==> src/rtl/ad_serial_rx.sv <==
`default_nettype none
// ============================================================================
// Module      : ad_serial_rx
// Description : Serial front end for one ADC channel. Paces conversions at a
//               fixed sample period, generates cs_n/sclk from clk_sys, shifts
//               in an N_BITS MSB-first word from sdata and presents it as a
//               parallel sample with a one-cycle valid strobe.
// Ports       : clk_sys  in   system clock, all logic on the rising edge
//               rst      in   synchronous reset, active-high
//               en       in   1 = run periodic conversions
//               sdata    in   ADC serial data (ADC updates on sclk fall)
//               cs_n     out  ADC chip select, active-low, registered
//               sclk     out  ADC serial clock, idle high, registered
//               ad_data  out  last completed sample, held until next frame
//               ad_vld   out  one-cycle strobe, ad_data updated this cycle
//               ad_cnt   out  completed-frame counter, wraps 0xFFFF->0x0000
// Revision    : 1.0 - initial release
// ============================================================================
module ad_serial_rx #(
  parameter int N_BITS     = 16,
  parameter int CLK_DIV    = 2,
  parameter int CS_SETUP   = 2,
  parameter int SMP_PERIOD = 1000
) (
  input  logic              clk_sys,
  input  logic              rst,
  input  logic              en,
  input  logic              sdata,
  output logic              cs_n,
  output logic              sclk,
  output logic [N_BITS-1:0] ad_data,
  output logic              ad_vld,
  output logic [15:0]       ad_cnt
);

  localparam int FRAME_MIN = 2 + CS_SETUP + 2 * CLK_DIV * N_BITS;
  localparam int PCNT_W    = (SMP_PERIOD > 1) ? $clog2(SMP_PERIOD) : 1;
  localparam int CNT_MAX   = (CS_SETUP > 2 * CLK_DIV) ? CS_SETUP : 2 * CLK_DIV;
  localparam int CNT_W     = $clog2(CNT_MAX) + 1;
  localparam int BIT_W     = $clog2(N_BITS) + 1;

  // A sample period shorter than one full frame would let a tick land
  // while a frame is still in flight; refuse such configurations.
  generate
    if (SMP_PERIOD < FRAME_MIN || CLK_DIV < 1 || CS_SETUP < 1 || N_BITS < 2) begin : g_param_check
      $error("ad_serial_rx: illegal parameter combination");
    end
  endgenerate

  typedef enum logic [1:0] {
    IDLE  = 2'd0,
    SETUP = 2'd1,
    SHIFT = 2'd2,
    DONE  = 2'd3
  } state_t;

  state_t              state_q, state_d;
  logic [PCNT_W-1:0]   pcnt_q, pcnt_d;
  logic [CNT_W-1:0]    cnt_q, cnt_d;     // cycles within SETUP, or within one sclk period
  logic [BIT_W-1:0]    bit_q, bit_d;     // sclk period index within SHIFT
  logic [N_BITS-1:0]   shreg_q, shreg_d;
  logic [N_BITS-1:0]   ad_data_q, ad_data_d;
  logic [15:0]         ad_cnt_q, ad_cnt_d;
  logic                cs_n_q, cs_n_d;
  logic                sclk_q, sclk_d;
  logic                ad_vld_q, ad_vld_d;
  logic                tick;

  assign tick = en && (pcnt_q == '0);

  always_ff @(posedge clk_sys) begin
    if (rst) begin
      state_q   <= IDLE;
      pcnt_q    <= '0;
      cnt_q     <= '0;
      bit_q     <= '0;
      shreg_q   <= '0;
      ad_data_q <= '0;
      ad_cnt_q  <= '0;
      cs_n_q    <= 1'b1;
      sclk_q    <= 1'b1;
      ad_vld_q  <= 1'b0;
    end else begin
      state_q   <= state_d;
      pcnt_q    <= pcnt_d;
      cnt_q     <= cnt_d;
      bit_q     <= bit_d;
      shreg_q   <= shreg_d;
      ad_data_q <= ad_data_d;
      ad_cnt_q  <= ad_cnt_d;
      cs_n_q    <= cs_n_d;
      sclk_q    <= sclk_d;
      ad_vld_q  <= ad_vld_d;
    end
  end

  always_comb begin
    state_d   = state_q;
    cnt_d     = cnt_q;
    bit_d     = bit_q;
    shreg_d   = shreg_q;
    ad_data_d = ad_data_q;
    ad_cnt_d  = ad_cnt_q;

    // Period counter. A tick that arrives while a frame is still running
    // (only possible right after en is re-asserted) is not consumed: pcnt
    // stays at 0 so the first tick is taken once the FSM is back in IDLE.
    if (!en) begin
      pcnt_d = '0;
    end else if (tick && (state_q != IDLE)) begin
      pcnt_d = '0;
    end else if (pcnt_q == PCNT_W'(SMP_PERIOD - 1)) begin
      pcnt_d = '0;
    end else begin
      pcnt_d = pcnt_q + PCNT_W'(1);
    end

    case (state_q)
      IDLE: begin
        if (tick) begin
          state_d = SETUP;
          cnt_d   = '0;
        end
      end
      SETUP: begin
        if (cnt_q == CNT_W'(CS_SETUP - 1)) begin
          state_d = SHIFT;
          cnt_d   = '0;
          bit_d   = '0;
        end else begin
          cnt_d = cnt_q + CNT_W'(1);
        end
      end
      SHIFT: begin
        // Last low cycle of the period: this edge raises sclk, so sample here.
        if (cnt_q == CNT_W'(CLK_DIV - 1)) begin
          shreg_d = {shreg_q[N_BITS-2:0], sdata};
        end
        if (cnt_q == CNT_W'(2 * CLK_DIV - 1)) begin
          cnt_d = '0;
          if (bit_q == BIT_W'(N_BITS - 1)) begin
            state_d   = DONE;
            ad_data_d = shreg_q;
            ad_cnt_d  = ad_cnt_q + 16'd1;
          end else begin
            bit_d = bit_q + BIT_W'(1);
          end
        end else begin
          cnt_d = cnt_q + CNT_W'(1);
        end
      end
      DONE: begin
        state_d = IDLE;
      end
      default: begin
        state_d = IDLE;
      end
    endcase

    // Outputs are registered, so they are decoded from the next state.
    cs_n_d   = !((state_d == SETUP) || (state_d == SHIFT));
    sclk_d   = !((state_d == SHIFT) && (cnt_d < CNT_W'(CLK_DIV)));
    ad_vld_d = (state_d == DONE);
  end

  assign cs_n    = cs_n_q;
  assign sclk    = sclk_q;
  assign ad_data = ad_data_q;
  assign ad_vld  = ad_vld_q;
  assign ad_cnt  = ad_cnt_q;

endmodule
`default_nettype wire

==> config.mk <==
export PLATFORM = asap7
export DESIGN_NAME = ad_serial_rx
export DESIGN_NICKNAME = d
export VERILOG_FILES = /design/src/rtl/ad_serial_rx.sv
export SDC_FILE = /design/constraint.sdc
export NUM_CORES = 1
export LEC_CHECK = 0
export ABC_CLOCK_PERIOD_IN_PS = 260
export BUFFER_PORTS_ARGS = -buffer_cell BUFx2_ASAP7_75t_R
export CAP_MARGIN = 10
export CORE_MARGIN = 2.5
export CORE_UTILIZATION = 61
export CORNER = BC
export CTS_BUF_LIST = BUFx4_ASAP7_75t_R BUFx8_ASAP7_75t_R
export DETAILED_ROUTE_END_ITERATION = 7
export PLACE_DENSITY = 0.81
export SLEW_MARGIN = 20
export SYNTH_ARGS = -nofsm -noshare
export SYNTH_HDL_FRONTEND = slang
export SYNTH_SLANG_ARGS = --single-unit
==> constraint.sdc <==
# times in ps, capacitances in fF
create_clock -name clk_sys -period 260 [get_ports clk_sys]
set_input_delay 13 -clock clk_sys [delete_from_list [all_inputs] [get_ports clk_sys]]
set_output_delay 13 -clock clk_sys [all_outputs]
set_load 0.5 [all_outputs]
==> results of run 1 <==
## layout make-up
cell class                 count  share of cell area, %
clock buffer                  10                   1.98
multi-input combinational    232                   43.2
timing repair buffer          51                   7.01
sequential                    71                   37.6
inverter                      63                   5.00
tap                           64                   3.39
clock inverter                 6                   1.88
## per-layer routing
| layer | global-route usage (%) | up-vias | wire length (µm) | share of wire [%] |
|---|---|---|---|---|
| M1 | - | 1436 | - | - |
| M2 | 12.1 | 1819 | 348 | 39 |
| M3 | 10.8 | 183 | 427 | 48 |
| M4 | 2.69 | 30 | 86 | 9.7 |
| M5 | 1.30 | 0 | 20 | 2.3 |
| M6 | 0 | 0 | 0 | 0 |
| M7 | 0 | - | 0 | 0 |
## worst paths after layout
path,startpoint,endpoint,slack [ps],depth (start not counted)
setup / recovery,bit_q[2],ad_cnt[11],37,4
hold / removal,rst,ad_cnt[10],7,4
setup reg to reg,bit_q[2],ad_cnt[11],37,4
hold reg to reg,ad_cnt[10],ad_cnt[10],44,1
## report_power, final
part | total (mW) | switching, mW | internal (mW)
sequential | 0.421 | 0.00491 | 0.416
combinational | 0.0466 | 0.0256 | 0.0210
clock | 0.291 | 0.172 | 0.119
## cell families (layout without fill, tap and decap cells)
| kind of cell | after synthesis | after routing | synth area share [%] |
|---|---|---|---|
| and+or+nand+nor | 148 | 148 | 28.2 |
| buffers and inverters | 89 | 130 | 9.76 |
| AOI/OAI and AO/OA | 81 | 81 | 19.0 |
| DFF | 71 | 71 | 42.0 |
| xor gates and xnor gates | 3 | 3 | 0.976 |
## Yosys cell counts (all sizes together) (5+ instances only)
cell,n
DFFHQN,71
INV,63
OA211,41
NAND2,30
BUF,26
OR3,20
AND3,18
NOR2,18
AO21,17
OR4,14
AND2,13
OR5,11
AND4,8
OR2,8
AND5,6
OAI21,6
OA21,5
## flip-flops by register name, summed over array words and instances, names as in the netlist
signal and flops:
ad_cnt 16, ad_data 16, shreg_q 16, pcnt_q 10
bit_q 5, cnt_q 3, state_q 2, ad_vld 1
cs_n 1, sclk 1
## repair_timing
item | CTS | global route
setup buffers | 0 | 0
endpoints found under the hold margin | 2 | 0
hold buffers | 3 | 0
## tightest hold or removal path, delay by kind of cell
kind                   cells  cell delay (ps)
AO/OA/AOI/OAI              1               10
buffers and inverters      3               42
==> impl_results.md, run 1 <==
- # H-tree levels: 3
- Starting density of the core: 64.0%
- Placed cell count: ~480
- Crit path launch type: register
- Hold WC Path Type: input pin to register
- Post-Place Setup Slack: around 36 ps
- Final instance area: roughly 55 µm²
- Async set-reset flop share out of synthesis: 0%
- Synth Flop Type: DFFHQNx1
- Post-synth top area share: 42.0%
- Most frequent cells in the layout: DFFHQNx1, INVx1, OA211x2, BUFx2, NAND2x1
- Max Cap Viol: 0
- Post-Syn Nets: a little under 400
- TritonCTS buffer count: 9
- Fillers: 407
- Initial DRT Pass Iterations: 4
- Post-layout min period: between 200 and 250 ps
- Final Hold Violating Endpoints: 0
- Reg clk slew, reported paths: between 15 and 20 ps
- Total power: between 0.7 and 0.8 mW
- Detail Placement HPWL: 632 µm
- Clock root buffer: BUFx4
- Setup ws final: about 37 ps
- Ys Warns: 1
- Synth Area per Inst: between 0.1 and 0.15 µm²
- Arr. time, crit path: roughly 270 ps
- Placed inst area: about 53 µm²
- I/O pins: 39
- Post-layout nets: 432
- Post-synthesis register bit count: slightly above 70
- Most common cell after layout, fill and taps aside: DFFHQNx1
- CP Cell Sequence: OR4x1 -> OR4x2 -> OR5x1 -> OA211x2
- Die Height: 14.0 µm
- Worst Path Buf+Inv: 0
- WP data required: 306 ps
- Worst hold margin: around 7.2 ps
- Total wire length: 883 µm
- Slew headroom: 66.4%
- Post-layout util: between 70 and 80%
- Critical path's slowest cell: OR4x2
- Post-route ant nets: 0
- Status: completed
- Via count: between 3k and 4k
- Final GP Congestion: between 0.5 and 0.6
- Setup Skew: around 3.3 ps
- Pwr Density: roughly 14000 nW/µm²
- Final setup fails: 0
- Crit end category: register
- GRT overflow: 0
- Worst IR Drop VDD: between 5 and 6 mV
- # diodes: 0
- DR vias/cell: between 6 and 7
- Row cnt: 32
- Port bufs: 38
- Max clock buf depth: 2
- Setup CP Type: register to register
- FF/Latch Area: just over 20 µm²
- Global-route wire length before repair: approximately 1400 µm
- Clk sinks: 71
- WL/cell: approximately 1.8 µm
- CTS tree: done
- DRT iter0 DRCs: around 150
- Lkg Pwr: roughly 35 nW
- Register area share after synthesis: 42.0%
- Final period util: a little under nine tenths
- Synth area leader: DFFHQNx1
- RSZ-0062 raised after global routing: false
- Pin count of the biggest net entering global routing: 33
- Finished Layout Cells: 497
- Vias in the first global route: 3124
- Worst Tran Pin Value: around 110 ps
- F_max: approximately 4.5 GHz
- Setup TNS: 0 ps
- CP peak stage delay: just over 60 ps
- Final slew viol count: 0
- DRC errors left: 0
- Clock Latency Late Sink: approximately 47 ps
- Post-CTS sizing: 0
- Synth Instances: slightly below 400
- Die X: between 10 and 15 µm
- Total track usage: under 10%
- Synth cell types: 29
- Die ar.: 196 µm²
- Core region area: approximately 77 µm²
- Crit path max fanout: 23
- Layout area overhead: 11.8%
- Area contributors post-synth: DFFHQNx1, OA211x2, INVx1
- Fraction of layout cells with a size suffix above 1: roughly a third
- Multi-input logic area: ~24 µm²
- Top Family by Delay on Critical Path: simple AND/OR/NAND/NOR gates
- Post-synthesis cell area: just under 50 µm²
Note: power is estimated with default switching activity, not from simulation.
==> run 2, diff against run 1 <==
CORE_UTILIZATION = 45   (was 61)
PLACE_DENSITY = 0.62   (was 0.81)
RECOVER_POWER = 100   (was default)
==> run 2 against run 1 <==
  * Critical path depth is 1 higher
  * Clock-buffer cell count stayed put
  * Clock power is 11% lower
  * Utilization is 20 points lower
  * Die area is 22% higher
  * Fmax is 3.9% lower
  * Register-to-register slack worse by 9 ps
  * Sequential power hardly changed
  * Routed wire length is 7.8% higher
  * Clock skew is 0.053 ps higher
  * Sequential share of layout area is 0.13 points higher
  * Critical endpoint is now ad_data[13]
  * Largest cell class unchanged
  * Largest power group unchanged
==> impl_results.md, run 2 (synthesis results as in run 1) <==
- Internal power: 0.541 mW (was 0.557 mW)
- I/O pins: 39 (unchanged)
- WP data required: 307 ps (was 306 ps)
- # diodes: 0 (unchanged)
- Clk pwr share: 35.5% (was 38.4%)
- Sw Ratio: 25.6% (was 26.7%)
- Fraction of layout cells with a size suffix above 1: 32.5% (was 32.6%)
- Lkg Pwr: 35.2 nW (about the same)
- Status: completed (unchanged)
- Setup TNS: 0 ps (unchanged)
- CTS tree: done (unchanged)
- P_sw: 0.186 mW (was 0.203 mW)
- Setup CP Type: register to register (unchanged)
- Vias in the first global route: 3184 (was 3124)
- Critical path's slowest cell: OR4x1 (was OR4x2)
- Top Family by Delay on Critical Path: simple AND/OR/NAND/NOR gates (unchanged)
- Pwr Density: 13200 nW/µm² (was 13800 nW/µm²)
- Finished Layout Cells: 510 (was 497)
- Worst Path Buf+Inv: 1 (was 0)
- Post-layout nets: 434 (was 432)
- Post-CTS sizing: 0 (unchanged)
- Clock root buffer: BUFx4 (unchanged)
- Total wire length: 952 µm (was 883 µm)
- # H-tree levels: 3 (unchanged)
- Final GP Congestion: 0.559 (was 0.566)
- GRT overflow: 0 (unchanged)
- CP Cell Sequence: OR4x1 -> OR4x1 -> BUFx3 -> OR3x1 -> OA211x2 (was OR4x1 -> OR4x2 -> OR5x1 -> OA211x2)
- DRC errors left: 0 (unchanged)
- Worst IR Drop VDD: 4.65 mV (was 5.10 mV)
- Core region area: 107 µm² (was 77.0 µm²)
- Final period util: 89.0% (was 85.6%)
- Detail Placement HPWL: 674 µm (was 632 µm)
- Crit path max fanout: 16 (was 23)
- Combinational share of power: 6.4% (was 6.1%)
- Placed cell count: 492 (was 478)
- Clock Latency Late Sink: 47 ps (about the same)
- Port bufs: 38 (unchanged)
- RSZ-0062 raised after global routing: false (unchanged)
- Final Hold Violating Endpoints: 0 (unchanged)
- Hold WC Path Type: input pin to register (unchanged)
- Die X: 15.5 µm (was 14.0 µm)
- DRT iter0 DRCs: 80 (was 145)
- Most frequent cells in the layout: DFFHQNx1, INVx1, BUFx2, OA211x2, NAND2x1 (was DFFHQNx1, INVx1, OA211x2, BUFx2, NAND2x1)
- Hold Startpoint: rst (unchanged)
- Layout area overhead: 11.4% (was 11.8%)
- Die ar.: 239 µm² (was 196 µm²)
- Most common cell after layout, fill and taps aside: DFFHQNx1 (unchanged)
- Crit end category: register (unchanged)
- Starting density of the core: 46.1% (was 64.0%)
- TritonCTS buffer count: 9 (unchanged)
- Setup Skew: 3.32 ps (was 3.27 ps)
- Post-route ant nets: 0 (unchanged)
- Worst Tran Pin Value: 102 ps (was 108 ps)
- Clk sinks: 71 (unchanged)
- Row cnt: 38 (was 32)
- DR vias/cell: 6.90 (was 6.98)
- Reg clk slew, reported paths: 18 ps (was 20 ps)
- Hold depth: 4 (unchanged)
- Via count: 3518 (was 3468)
- Max clock buf depth: 2 (unchanged)
- CP peak stage delay: 63 ps (was 61 ps)
- FF-to-FF path depth: 5 (was 4)
- Die Height: 15.5 µm (was 14.0 µm)
- Sequential fraction of design power: 58.0% (was 55.5%)
- Arr. time, crit path: 278 ps (was 269 ps)
- Initial DRT Pass Iterations: 4 (unchanged)
- Final slew viol count: 0 (unchanged)
- Hold Path End: ad_cnt[10] (unchanged)
- R2R setup slack: 28 ps (was 37 ps)
- Final setup fails: 0 (unchanged)
- Worst R2R Start: bit_q[2] (unchanged)
- F_max: 4.32 GHz (was 4.49 GHz)
- Post-layout util: 51.3% (was 71.6%)
- Crit path launch type: register (unchanged)
- Post-layout min period: 232 ps (was 223 ps)
- Total track usage: 4.75% (was 5.53%)
- Crit-path most repeated cell: OR4x1
- Max Cap Viol: 0 (unchanged)
- Worst setup startpoint: bit_q[2] (unchanged)
- Slew headroom: 68.1% (was 66.4%)
- Reg-to-Reg End: ad_data[13] (was ad_cnt[11])
- Global-route wire length before repair: 1520 µm (was 1440 µm)
- Pin count of the biggest net entering global routing: 36 (was 33)
- WL/cell: 1.87 µm (was 1.78 µm)
[run 2: cell types whose count changed in the layout (fill, tap and decap cells not counted), sizes merged]
cell and delta:
INV +1, BUF +2, CKINVDC -2
[run 2: how the worst max path moves through the flow]
| stage | cells after the start | slack (ps) | endpoint |
|---|---|---|---|
| 2_1_floorplan | 5 | 57 | ad_cnt[8] |
| 3_3_place_gp | 5 | 41 | ad_data[12] |
| 3_5_place_dp | 5 | 39 | ad_data[12] |
| 4_1_cts | 5 | 44 | ad_data[12] |
| 5_1_grt | 5 | 23 | ad_data[14] |
| 6_report | 5 | 28 | ad_data[13] |
[run 2: metrics by stage]
step / worst slack (ps) / hold WS (ps) / instance area (µm²) / total power, mW
2_1_floorplan: 56.8 / 24.1 / 49.3 / 0.477
3_3_place_gp: 41.1 / 35.7 / 53.3 / 0.483
3_5_place_dp: 39.3 / 36.0 / 53.3 / 0.483
4_1_cts: 44.1 / 7.19 / 54.9 / 0.729
5_1_grt: 23.2 / 5.56 / 54.9 / 0.745
6_report: 28.5 / 8.38 / 54.9 / 0.727
[run 2: cell type report]
class / instances / area, µm²
fill: 575 / 52.0
multi-input combinational: 232 / 23.8
sequential: 71 / 20.7
timing repair buffer: 53 / 4.02
inverter: 63 / 2.76
tap: 76 / 2.22
clock buffer: 10 / 1.02
clock inverter: 5 / 0.423
[run 2: power by group through the flow]
stage,Combinational [mW],Sequential [mW],Clock (mW)
after global placement,0.0456,0.437,0
final,0.0466,0.422,0.258
after global routing,0.0488,0.422,0.274
after CTS,0.0466,0.422,0.261
after detailed placement,0.0454,0.438,0
after floorplan,0.0405,0.437,0
[run 2: what timing repair did]
action	4_1_cts	5_1_grt
hold buffers	3	0
hold endpoints to repair	2	0
setup buffers	0	0
endpoints found under the setup margin	0	0
[run 2: worst min-delay path, stage by stage]
cell      delay [ps]
BUFx2             10
BUFx2             12
BUFx3             21
AOI211x1          10
[run 2: metal layers]
metal,vias up,wire [µm],GRT usage (%)
M1,1439,-,-
M2,1888,407,10.9
M3,158,436,8.68
M4,33,81,1.88
M5,0,27,1.76
M6,0,0,0
M7,-,0,0
==> run 3, diff against run 2 <==
CORE_UTILIZATION = 40   (was 45)
PLACE_DENSITY = 0.57   (was 0.62)
==> run 3 against run 2 <==
  * Utilization down 5.0 points
  * Non-clock buffer count down 3
  * Sequential share of layout area down 0.14 points
  * Sequential cell count unchanged
  * Worst hold slack worse by 4.2 ps
  * Clock-buffer cell count unchanged
  * Largest cell class unchanged
==> impl_results.md, run 3 (synthesis results as in run 1) <==
- Status: completed (unchanged)
- Die Height: 16.1 µm (was 15.5 µm)
- I/O pins: 39 (unchanged)
- DR vias/cell: 6.86 (was 6.90)
- Global-route wire length before repair: 1580 µm (was 1520 µm)
- Die ar.: 259 µm² (was 239 µm²)
- Post-layout util: 46.3% (was 51.3%)
- CTS tree: done (unchanged)
- Starting density of the core: 41.4% (was 46.1%)
- Most frequent cells in the layout: DFFHQNx1, INVx1, BUFx2, OA211x2, NAND2x1 (unchanged)
- Worst hold margin: 4.15 ps (was 8.38 ps)
- Total power: 0.745 mW (was 0.727 mW)
- M2 wire length: 427 µm (was 407 µm)
- Pin count of the biggest net entering global routing: 38 (was 36)
- WL/cell: 1.92 µm (was 1.87 µm)
- Crit path max fanout: 23 (was 16)
- DRT iter0 DRCs: 104 (was 80)
- WP data required: 307 ps (about the same)
- Crit end category: register (unchanged)
- Final period util: 85.4% (was 89.0%)
- Clock root buffer: BUFx4 (unchanged)
- RSZ-0062 raised after global routing: false (unchanged)
- Clock Latency Late Sink: 48 ps (was 47 ps)
- Final Hold Violating Endpoints: 0 (unchanged)
- Initial DRT Pass Iterations: 3 (was 4)
- Total track usage: 4.62% (was 4.75%)
- Layout area overhead: 11.8% (was 11.4%)
- Final setup fails: 0 (unchanged)
- # diodes: 0 (unchanged)
- Most common cell after layout, fill and taps aside: DFFHQNx1 (unchanged)
- Die X: 16.1 µm (was 15.5 µm)
- # H-tree levels: 3 (unchanged)
- Post-route ant nets: 0 (unchanged)
- Post-CTS sizing: 0 (unchanged)
- Detail Placement HPWL: 666 µm (was 674 µm)
- Worst IR Drop VDD: 6.10 mV (was 4.65 mV)
- R2R setup slack: 38 ps (was 28 ps)
- M3 WL: 449 µm (was 436 µm)
- Routed wl M4: 79 µm (was 81 µm)
- Max Cap Viol: 0 (unchanged)
- Reg clk slew, reported paths: 19 ps (was 18 ps)
- Arr. time, crit path: 269 ps (was 278 ps)
- DRC errors left: 0 (unchanged)
- Post-CTS setup buffer count: 0 (unchanged)
- Core region area: 119 µm² (was 107 µm²)
- Worst Tran Pin Value: 111 ps (was 102 ps)
- Lkg Pwr: 34.9 nW (was 35.2 nW)
- Final GP Congestion: 0.564 (was 0.559)
- Row cnt: 40 (was 38)
- Hold WC Path Type: input pin to register (unchanged)
- Post-layout nets: 431 (was 434)
- Pwr Density: 13500 nW/µm² (was 13200 nW/µm²)
- F_max: 4.50 GHz (was 4.32 GHz)
- Setup ws final: 37.9 ps (was 28.5 ps)
- Via count: 3510 (was 3518)
- Fraction of layout cells with a size suffix above 1: 32.4% (was 32.5%)
- Vias in the first global route: 3229 (was 3184)
- Post-layout min period: 222 ps (was 232 ps)
- Slew headroom: 65.2% (was 68.1%)
- Setup CP Type: register to register (unchanged)
- GRT overflow: 0 (unchanged)
- Clk sinks: 71 (unchanged)
- Setup TNS: 0 ps (unchanged)
- TritonCTS buffer count: 9 (unchanged)
- Setup Skew: 3.83 ps (was 3.32 ps)
- Final slew viol count: 0 (unchanged)
- Max clock buf depth: 2 (unchanged)
- Post-Place Setup Slack: 35.9 ps (was 39.3 ps)
- Port bufs: 38 (unchanged)
- Crit path launch type: register (unchanged)
- Total wire length: 985 µm (was 952 µm)
run 3: cell types whose count changed in the layout (fill, tap and decap cells not counted):
cell          before  now
BUFx3             11    5
BUFx2             42   45
BUFx4             10    9
BUFx8              0    1
CKINVDCx5p33       0    1
INVx2              1    2
INVx4              3    2
INVx5              1    0
INVx6              0    1
OR4x1             14   13
OR4x2              0    1
run 3: what timing repair did:
action,CTS,global route
hold endpoints to repair,2,0
setup endpoints to repair,0,0
hold buffers,3,0
run 3: area by class of cell:
| type | count | area, µm² |
|---|---|---|
| Multi-Input combinational cell | 232 | 23.8 |
| Clock buffer | 10 | 1.09 |
| Inverter | 63 | 2.76 |
| Sequential cell | 71 | 20.7 |
| Tap cell | 80 | 2.33 |
| Timing Repair Buffer | 50 | 3.72 |
| Fill cell | 610 | 63.9 |
| Clock inverter | 6 | 0.729 |
run 3: through the flow:
step                      cell area, µm²  cells
after global routing                55.1    512
after detailed placement            53.1    493
after floorplan                     49.3    392
after CTS                           55.2    512
final                               55.1    512
after global placement              53.1    493
run 3: critical path, stage by stage (launching register included):
cell      delay, ps
DFFHQNx1         47
OR4x1            39
OR4x2            62
OR5x1            41
OA211x2          27
run 3: path summary, 6_finish.rpt:
path,end,cells past startpoint,start
min reg2reg,ad_cnt[10],1,ad_cnt[10]
max,ad_cnt[11],4,bit_q[2]
min,ad_cnt[10],3,rst
max reg2reg,ad_cnt[11],4,bit_q[2]
run 3: power breakdown:
part	leakage, nW	total, mW	internal [mW]	switching [mW]
Combinational	22.0	0.0465	0.0205	0.0259
Sequential	11.6	0.422	0.417	0.00477
Clock	1.22	0.277	0.114	0.163
run 3: per-layer routing:
layer	up-vias	global-route usage (%)	share of wire, %
M2	1892	10.7	43
M5	0	1.75	2.9
M6	0	0	0
M1	1434	-	-
M3	152	8.26	46
M7	-	0	0
M4	32	1.99	8.0
